<file path="src/rtl/mcp3_arb06_if.sv">
// Request/grant bundle between the AFU requestors and the mcp3_arb06 round-robin arbiter.
// The master side raises requests; the slave side (the arbiter) returns grants and pointer status.
interface mcp3_arb06_if;
   logic [5:0] req;
   logic       inj_ptr_err;
   logic [5:0] gnt;
   logic       gnt_valid;
   logic [2:0] gnt_enc;
   logic [5:0] last_gnt;
   logic       ptr_err;

   modport master (
      output req, inj_ptr_err,
      input  gnt, gnt_valid, gnt_enc, last_gnt, ptr_err
   );

   modport slave (
      input  req, inj_ptr_err,
      output gnt, gnt_valid, gnt_enc, last_gnt, ptr_err
   );
endinterface

</file>
<file path="src/rtl/mcp3_arb06.sv">
// Six-way round-robin arbiter with grant hold and a max-hold fairness limit, plus a
// one-hot checker on the round-robin pointer feeding a sticky fault flag.

module mcp3_ohc06 (
   input  logic [5:0] vec,
   output logic       err
);
   // Zero and multi-hot both count as errors.
   assign err = (vec == 6'd0) || ((vec & 6'(vec - 6'd1)) != 6'd0);
endmodule

module mcp3_arb06 #(
   parameter int MAX_HOLD = 16
) (
   input  logic         clock,
   input  logic         reset,
   mcp3_arb06_if.slave  bus
);

   typedef enum logic {IDLE, OWN} state_t;

   localparam logic [7:0] HOLD_LIMIT = MAX_HOLD[7:0];

   state_t      state_q, state_d;
   logic [5:0]  gnt_q, gnt_d;
   logic [2:0]  enc_q, enc_d;
   logic [5:0]  last_q, last_d;
   logic [7:0]  hold_q, hold_d;
   logic        ptr_err_q;
   logic        chk_err;

   logic [5:0]  cand;
   logic [5:0]  winner;
   logic        owner_drop;
   logic        limit_hit;
   logic        release_now;

   // Scan starts just above the highest set pointer bit, so a corrupted pointer still
   // yields a deterministic order; an all-zero pointer behaves like bit 5.
   function automatic logic [5:0] rr_pick(input logic [5:0] c, input logic [5:0] ptr);
      logic [5:0] pick;
      int         start;
      int         idx;
      logic       done;
      start = 5;
      for (int i = 0; i < 6; i++) begin
         if (ptr[i]) start = i;
      end
      pick = 6'd0;
      done = 1'b0;
      for (int k = 1; k <= 6; k++) begin
         idx = (start + k) % 6;
         if (!done && c[idx]) begin
            pick[idx] = 1'b1;
            done      = 1'b1;
         end
      end
      return pick;
   endfunction

   function automatic logic [2:0] encode(input logic [5:0] v);
      logic [2:0] e;
      e = 3'd0;
      for (int i = 0; i < 6; i++) begin
         if (v[i]) e = 3'(i);
      end
      return e;
   endfunction

   assign cand        = bus.req & ~gnt_q;
   assign winner      = rr_pick(cand, last_q);
   assign owner_drop  = (bus.req & gnt_q) == 6'd0;
   assign limit_hit   = (HOLD_LIMIT != 8'd0) && (hold_q >= HOLD_LIMIT) && (cand != 6'd0);
   assign release_now = owner_drop || limit_hit;

   mcp3_ohc06 u_ohc (
      .vec (last_q),
      .err (chk_err)
   );

   // State and all registered outputs; the sticky fault only clears on reset.
   always_ff @(posedge clock) begin
      if (reset) begin
         state_q   <= IDLE;
         gnt_q     <= 6'd0;
         enc_q     <= 3'd0;
         last_q    <= 6'b100000;
         hold_q    <= 8'd0;
         ptr_err_q <= 1'b0;
      end else begin
         state_q   <= state_d;
         gnt_q     <= gnt_d;
         enc_q     <= enc_d;
         last_q    <= last_d;
         hold_q    <= hold_d;
         ptr_err_q <= ptr_err_q | chk_err;
      end
   end

   always_comb begin
      state_d = state_q;
      case (state_q)
         IDLE: if (bus.req != 6'd0) state_d = OWN;
         OWN:  if (release_now && cand == 6'd0) state_d = IDLE;
      endcase
   end

   // Handover happens on the release edge itself so there is no idle gap between owners.
   always_comb begin
      gnt_d  = gnt_q;
      last_d = last_q;
      hold_d = hold_q;
      case (state_q)
         IDLE: begin
            if (bus.req != 6'd0) begin
               gnt_d  = winner;
               last_d = winner;
               hold_d = 8'd1;
            end
         end
         OWN: begin
            if (release_now) begin
               if (cand != 6'd0) begin
                  gnt_d  = winner;
                  last_d = winner;
                  hold_d = 8'd1;
               end else begin
                  gnt_d  = 6'd0;
                  hold_d = 8'd0;
               end
            end else if (hold_q != 8'hFF) begin
               hold_d = hold_q + 8'd1;
            end
         end
      endcase
      last_d[0] = last_d[0] ^ bus.inj_ptr_err;
      enc_d     = encode(gnt_d);
   end

   assign bus.gnt       = gnt_q;
   assign bus.gnt_valid = |gnt_q;
   assign bus.gnt_enc   = enc_q;
   assign bus.last_gnt  = last_q;
   assign bus.ptr_err   = ptr_err_q;

endmodule

</file>
<file path="src/flat_wrapper.sv">
// flat-port wrapper written by rule: the top's interface ports become plain ports
module mcp3_arb06_flat 
#(
   parameter int MAX_HOLD = 16
)
  (clock, reset, bus_req, bus_inj_ptr_err, bus_gnt, bus_gnt_valid, bus_gnt_enc, bus_last_gnt, bus_ptr_err);
  mcp3_arb06_if bus_i ();
  input  logic clock;
  input  logic reset;
  input wire logic [$bits(bus_i.req)-1:0] bus_req;
  input wire logic [$bits(bus_i.inj_ptr_err)-1:0] bus_inj_ptr_err;
  output wire logic [$bits(bus_i.gnt)-1:0] bus_gnt;
  output wire logic [$bits(bus_i.gnt_valid)-1:0] bus_gnt_valid;
  output wire logic [$bits(bus_i.gnt_enc)-1:0] bus_gnt_enc;
  output wire logic [$bits(bus_i.last_gnt)-1:0] bus_last_gnt;
  output wire logic [$bits(bus_i.ptr_err)-1:0] bus_ptr_err;
  assign bus_i.req = bus_req;
  assign bus_i.inj_ptr_err = bus_inj_ptr_err;
  assign bus_gnt = bus_i.gnt;
  assign bus_gnt_valid = bus_i.gnt_valid;
  assign bus_gnt_enc = bus_i.gnt_enc;
  assign bus_last_gnt = bus_i.last_gnt;
  assign bus_ptr_err = bus_i.ptr_err;
  mcp3_arb06 #(.MAX_HOLD(MAX_HOLD)) u_core (.clock(clock), .reset(reset), .bus(bus_i));
endmodule
</file>
<file path="config.mk">
export PLATFORM = asap7
export DESIGN_NAME = mcp3_arb06_flat
export DESIGN_NICKNAME = d
export VERILOG_FILES = /design/src/rtl/mcp3_arb06_if.sv /design/src/rtl/mcp3_arb06.sv /design/src/flat_wrapper.sv
export SDC_FILE = /design/constraint.sdc
export NUM_CORES = 1
export LEC_CHECK = 0
export BUFFER_PORTS_ARGS = -buffer_cell BUFx4_ASAP7_75t_R
export CAP_MARGIN = 10
export CORE_MARGIN = 1
export CORE_UTILIZATION = 44
export CORNER = TC
export CTS_CLUSTER_SIZE = 24
export DETAILED_ROUTE_END_ITERATION = 10
export GPL_ROUTABILITY_DRIVEN = 0
export PLACE_DENSITY_LB_ADDON = 0.1
export SETUP_SLACK_MARGIN = 5.0
export SKIP_CTS_REPAIR_TIMING = 1
export SYNTH_ARGS = -nofsm -noshare
export SYNTH_HDL_FRONTEND = slang
export SYNTH_SLANG_ARGS = --single-unit
export TNS_END_PERCENT = 1
</file>
<file path="constraint.sdc">
# times in ps, capacitances in fF
create_clock -name clock -period 450 [get_ports clock]
set_input_delay 0 -clock clock [delete_from_list [all_inputs] [get_ports clock]]
set_output_delay 0 -clock clock [all_outputs]
set_load 5 [all_outputs]
</file>
==> results by group, run 1 <==
Min path
  • Worst hold path cell count: 5
  • Worst Hold Endpoint: u_core.bus.last_gnt[4]$_SDFFE_PP0P_
  • Hold WC Path Type: input pin to register
  • HP Start: reset

Timing
  • Post-route setup TNS: 0 ps
  • FMAX: 2.32 GHz
  • Skew final: 7.19 ps
  • Final WS setup: 18.3 ps
  • Fin crit period: 432 ps
  • Max-Slew Margin vs Limit: 68.7%
  • Max Slew Vio Count: 0
  • Setup repair after global routing missed its margin: false
  • Worst slew pin tran: 100 ps
  • Tcrit/Tclk final: 95.9%
  • Setup-failing EPs final: 0
  • Hold Vio Cnt, Final: 0

Yosys
  • Post-Syn Instances: 300
  • Count leader, synth: INVx1
  • Ys Warns: 1
  • Yosys cell types: 38
  • Commonest cells in the netlist: INVx1, AND2x2, DFFHQNx1
  • Syn Area/Cell: 0.116 um2
  • Synthesized flop and latch total: 25
  • Seq/Total Area, Yosys: 21.0%
  • Post-synth top area cell: DFFHQNx1
  • Most used DFF post-synth: DFFHQNx1
  • Syn_nets: 309
  • Post-synthesis async set-or-reset flop share: 0%
  • Synth area leaders: DFFHQNx1, AND2x2, OA21x2
  • Synth top area share: 21.0%
  • Mapped Area: 34.8 um2

Power and ir drop
  • Logic pwr share: 76.9%
  • NetSw: 288 uW
  • Worst VDD drop: 3370 uV
  • Final Power: 612 uW
  • Clk pwr share: 5.4%
  • Sequential power share: 17.7%
  • Int Power: 324 uW
  • Switching part of the total: 47.1%
  • Pwr dens: 15200 mW/mm2
  • Pleak: 37.2 nW

Clock network
  • TritonCTS clock tree: done
  • CTS H-tree lvls: 1
  • CTS root buf: BUFx2
  • Worst-Skew Late Latency: 55 ps
  • CTS Buf Count: 3
  • Clock Tree Buf Depth: 2
  • CTS clk-pin slew, worst paths: 54 ps
  • TritonCTS Sinks: 25

Setup path
  • Worst reg-to-reg path cell count: 11
  • Worst EP arrival: 480 ps
  • R2r setup slk: 18 ps
  • WS Path Type: register to register
  • R2r startpoint: u_core.bus.last_gnt[3]$_SDFFE_PP0P_
  • CP required: 498 ps
  • CP max FO: 9
  • Startpoint types: register
  • FF-to-FF End: u_core.bus.gnt_enc[0]$_SDFF_PP0_
  • Worst setup EP type: register

Route
  • Total wire length: 835 um
  • DRC violations left: 0
  • First-pass DRT Iterations: 4
  • Vias: 2980
  • DR iter-0 viols: 139
  • Drt via density: 7.45
  • Remaining antenna violation count: 0
  • DR WL/cell: 2.09 um

GRT
  • Congestion Overflow GR: 0
  • First-pass GRT wire length: 1320 um
  • Number of global-route vias before repair: 2704
  • Largest net degree at the start of global routing: 17
  • Tot GR Track Use: 8.35%

Place
  • HPWL Detailed: 667 um
  • Worst slack, placed: 10.8 ps
  • Port bufs: 25
  • DP Area: 39.1 um2

Floorplan
  • Die height: 10.9 um
  • IO Pins: 26
  • Initial core utilization: 45.5%
  • Core region area: 76.5 um2
  • Die area: 119 um2
  • Die X: 10.9 um
  • FP Rows: 32

Layout
  • Post-layout util: 52.6%
  • Finished Cell Area: 40.2 um2
  • Final net count: 346
  • Antenna Cells: 0
  • Filler instances: 452
  • Share of cells above drive strength 1: 41.1%
  • Area grow syn2layout: 15.6%

Run
  • Maxcap violations: 0

Outcome
  • Status: complete, no violations
==> state kept, by name (all words and copies together), names as in the netlist <==
register             cells
u_core.state_q           1
u_core.bus.ptr_err       1
u_core.bus.gnt           6
u_core.hold_q            8
u_core.bus.gnt_enc       3
u_core.bus.last_gnt      6
==> worst max-delay path, cell delays in order, from the launching register on <==
cell      delay (ps)
DFFHQNx1          69
BUFx3             32
AND4x1            34
OR2x2             30
NOR2x1            24
OA21x2            28
AOI221x1          30
AND5x2            56
AO221x1           40
AND4x1            32
AO221x2           24
AO31x2            25
==> layout make-up <==
class / instances / area [um2] / area share [%]
sequential: 25 / 7.30 / 18.2
clock inverter: 1 / 0.117 / 0.290
multi-input combinational: 230 / 24.9 / 62.0
inverter: 33 / 1.50 / 3.73
tap: 64 / 1.87 / 4.64
clock buffer: 3 / 0.219 / 0.544
timing repair buffer: 44 / 4.29 / 10.7
==> how the worst max path moves through the flow <==
stage,slack [ps],from,endpoint,cells after the start
after floorplan,19,u_core.bus.last_gnt[1]$_SDFFE_PP0P_,u_core.bus.gnt_enc[0]$_SDFF_PP0_,11
after global placement,14,u_core.bus.last_gnt[4]$_SDFFE_PP0P_,u_core.bus.gnt_enc[1]$_SDFF_PP0_,10
after detailed placement,11,u_core.bus.last_gnt[4]$_SDFFE_PP0P_,u_core.bus.gnt_enc[0]$_SDFF_PP0_,9
after CTS,5,u_core.bus.last_gnt[4]$_SDFFE_PP0P_,u_core.bus.gnt_enc[1]$_SDFF_PP0_,10
after global routing,9,u_core.bus.last_gnt[3]$_SDFFE_PP0P_,u_core.bus.gnt_enc[0]$_SDFF_PP0_,11
final,18,u_core.bus.last_gnt[3]$_SDFFE_PP0P_,u_core.bus.gnt_enc[0]$_SDFF_PP0_,11
==> per-layer routing <==
metal	routed length (um)	vias up	GRT usage [%]
M2	348	1606	20.2
M3	411	166	17.2
M7	0	-	0
M6	0	0	0
M4	64	13	1.37
M5	11	0	1.28
M1	-	1195	-
==> power by group through the flow <==
stage	clock, mW	combinational, mW	sequential, mW
2_1_floorplan	0	0.378	0.108
3_3_place_gp	0	0.451	0.112
3_5_place_dp	0	0.450	0.112
4_1_cts	0.0334	0.451	0.109
5_1_grt	0.0350	0.489	0.110
6_report	0.0328	0.471	0.108
==> cells in the final DEF (no fill, tap or decap), types with 4 or more instances in the layout <==
cell type / n
AO21x1: 21
DFFHQNx1: 24
AO221x1: 8
BUFx4: 25
OA211x2: 5
NOR2x1: 11
AND2x2: 26
AOI21x1: 8
NAND2x1: 16
OA21x2: 21
INVx2: 4
AO22x1: 5
OR2x2: 13
OR3x1: 13
BUFx2: 6
AO32x1: 12
AND4x2: 4
OA31x2: 6
INVx1: 29
AND4x1: 8
AND3x1: 20
BUFx3: 14
OR4x1: 7
==> kinds of logic after synthesis <==
logic type                 share of synthesized area (%)
and+or+nand+nor                                     33.9
AOI/OAI and AO/OA                                   37.4
buffers and inverters                               7.38
DFF                                                 21.0
adders and majority gates                          0.377
==> per-stage QoR <==
step           cells  hold WS [ps]
2_1_floorplan    300          14.6
3_3_place_gp     388          36.0
3_5_place_dp     388          36.3
4_1_cts          392         -32.0
5_1_grt          400          7.55
6_report         400          6.48
Power figures use the tool's default switching activity.
==> inputs of run 2 (changes only) <==
- ABC_AREA: unset -> 1
- SETUP_SLACK_MARGIN: 5.0 -> 40.0
==> results by group, run 2 <==
Layout
  • Share of cells above drive strength 1: 33.5%
  • Most common cell after layout, fill and taps aside: INVx1
  • Area grow syn2layout: 23.8%
  • Sequential Area: 7.33 um2
  • Filler instances: 476
  • Multi-input logic area: 25.7 um2
  • Finished Cell Area: 44.4 um2
  • Largest Register: u_core.hold_q
  • Final net count: 398
  • Most frequent cells in the layout: INVx1, NOR2x1, AOI21x1
  • Max reg flops: 8
  • Antenna Cells: 0

Yosys
  • Syn_nets: 335
  • Simple-gate share of the synthesized area: 42.1%
  • Compound-Gate Fraction of Synth Area: 28.6%
  • Ys Warns: 1
  • Most used DFF post-synth: DFFHQNx1
  • Post-Syn Instances: 326
  • Mapped Area: 35.9 um2
  • Yosys cell types: 31
  • Post-synth top area cell: DFFHQNx1
  • Xor and xnor area share after synthesis: 0%
  • Syn Area/Cell: 0.110 um2
  • Commonest cells in the netlist: INVx1, NOR2x1, AOI21x1
  • Synth top area share: 20.3%
  • Area share of fa/ha/maj cells after synthesis: 0%
  • Synth area leaders: DFFHQNx1, AOI21x1, NOR2x1
  • Largest family of logic cells by synthesized area: simple AND/OR/NAND/NOR gates
  • Seq/Total Area, Yosys: 20.3%
  • Post-synthesis async set-or-reset flop share: 0%
  • Synthesized flop and latch total: 25
  • Count leader, synth: INVx1

Timing
  • Max-Slew Margin vs Limit: 64.8%
  • Fin crit period: 442 ps
  • Skew final: 5.80 ps
  • Hold Vio Cnt, Final: 0
  • Setup repair after global routing missed its margin: true
  • Setup-failing EPs final: 0
  • FMAX: 2.26 GHz
  • Tcrit/Tclk final: 98.2%
  • Worst slew pin tran: 113 ps
  • Max Slew Vio Count: 0

Place
  • DP Area: 41.9 um2
  • Port bufs: 25
  • HPWL Detailed: 638 um

Setup path
  • CP required: 491 ps
  • FF-to-FF End: u_core.bus.gnt_enc[0]$_SDFF_PP0_
  • Worst reg-to-reg path cell count: 19
  • CP max FO: 7
  • Worst EP arrival: 483 ps
  • Worst setup EP type: register
  • Startpoint types: register
  • WS Path Type: register to register
  • R2r startpoint: u_core.bus.last_gnt[2]$_SDFFE_PP0P_
  • R2r setup slk: 8 ps

Clock network
  • CTS root buf: BUFx2
  • TritonCTS clock tree: done
  • CTS H-tree lvls: 1
  • CTS clk-pin slew, worst paths: 47 ps
  • Worst-Skew Late Latency: 52 ps
  • TritonCTS Sinks: 25
  • Clock Tree Buf Depth: 2
  • CTS Buf Count: 3

Min path
  • HP Start: reset
  • Worst Hold Endpoint: u_core.hold_q[7]$_SDFFE_PP0P_
  • Hold WC Path Type: input pin to register
  • Worst hold path cell count: 5

Route
  • Vias: 2825
  • First-pass DRT Iterations: 2
  • DR WL/cell: 1.65 um
  • Remaining antenna violation count: 0
  • DR iter-0 viols: 59
  • DRC violations left: 0
  • Total wire length: 751 um
  • Drt via density: 6.22

GRT
  • First-pass GRT wire length: 1240 um
  • Congestion Overflow GR: 0
  • Tot GR Track Use: 7.73%
  • Largest net degree at the start of global routing: 16
  • Number of global-route vias before repair: 2591

Floorplan
  • Die height: 11.0 um
  • Die X: 11.0 um
  • Initial core utilization: 44.9%
  • FP Rows: 33
  • Core region area: 79.9 um2
  • IO Pins: 26
  • Die area: 122 um2

Power and ir drop
  • Worst VDD drop: 5040 uV
  • Pwr dens: 18600 mW/mm2
  • Pleak: 41.4 nW
  • Final Power: 824 uW

Run
  • Maxcap violations: 0

Outcome
  • Status: complete, no violations
-- run 2: changes by cell type after synthesis, sizes merged, moves of 7 or more --
| cell | before | now |
|---|---|---|
| OR2 | 14 | 0 |
| NAND3 | 0 | 12 |
| AND3 | 20 | 13 |
| AO221 | 9 | 1 |
| NOR2 | 11 | 49 |
| INV | 33 | 60 |
| AND4 | 12 | 1 |
| NAND2 | 16 | 33 |
| OAI21 | 2 | 23 |
| AO32 | 12 | 0 |
| OA21 | 21 | 5 |
| AO21 | 22 | 12 |
| AOI21 | 8 | 40 |
| BUF | 12 | 5 |
-- run 2: per-stage QoR --
step,utilization (%),TNS (ps),cells,worst slack [ps],hold WS (ps)
final,55.6,0,454,8.17,1.74
after global routing,55.6,-31.8,454,-7.95,2.18
after CTS,53.3,-33.3,438,-12.2,-32.9
after detailed placement,52.5,-20.8,434,-8.62,31.9
after global placement,52.5,-7.71,434,-4.68,31.5
after floorplan,-,-6.79,326,-6.79,7.56
-- run 2: cells by family after synthesis --
| kind of cell | Yosys count |
|---|---|
| compound gates | 90 |
| buf+inv | 65 |
| flops | 25 |
| simple gates | 146 |
-- run 2: cell type report --
class	count	area share, %
sequential	25	16.5
tap	66	4.33
inverter	60	6.47
clock buffer	4	1.48
multi-input combinational	236	57.9
timing repair buffer	63	13.4
-- run 2: power by group --
| group | switching [mW] | internal (mW) | total, mW |
|---|---|---|---|
| sequential | 0.0158 | 0.0932 | 0.109 |
| combinational | 0.408 | 0.257 | 0.665 |
| clock | 0.0213 | 0.0289 | 0.0502 |
| total | 0.445 | 0.379 | 0.824 |
-- run 2: worst max path at each step --
stage                                        startpoint                               end  slack (ps)
floorplan           u_core.bus.last_gnt[2]$_SDFFE_PP0P_  u_core.bus.gnt_enc[1]$_SDFF_PP0_          -7
global route        u_core.bus.last_gnt[2]$_SDFFE_PP0P_  u_core.bus.gnt_enc[1]$_SDFF_PP0_          -8
global placement      u_core.bus.last_gnt[0]$_SDFF_PP0_  u_core.bus.gnt_enc[0]$_SDFF_PP0_          -5
detailed placement    u_core.bus.last_gnt[0]$_SDFF_PP0_  u_core.bus.gnt_enc[0]$_SDFF_PP0_          -9
finish              u_core.bus.last_gnt[2]$_SDFFE_PP0P_  u_core.bus.gnt_enc[0]$_SDFF_PP0_           8
CTS                   u_core.bus.last_gnt[0]$_SDFF_PP0_  u_core.bus.gnt_enc[0]$_SDFF_PP0_         -12
-- run 2: critical path: stages (launching register included) --
cell and delay (ps):
DFFHQNx2 69, BUFx3 24, INVx3 9, AOI21x1 10, OAI21x1 40, BUFx3 34, AOI21x1 11, NOR2x1 19
AOI21x1 13, AOI21x1 19, BUFx3 24, NAND3x2 13, NOR2x2 22, BUFx6f 25, NAND3x1 10, NAND2x1 17
OAI21x1 16, NAND2x1 23, AOI21x1 13, OAI21x1 14
-- run 2: layer usage --
metal | global-route usage (%) | wire length (um)
M7 | 0 | 0
M6 | 0 | 0
M5 | 0.683 | 7
M4 | 1.91 | 51
M3 | 14.2 | 335
M2 | 20.7 | 356
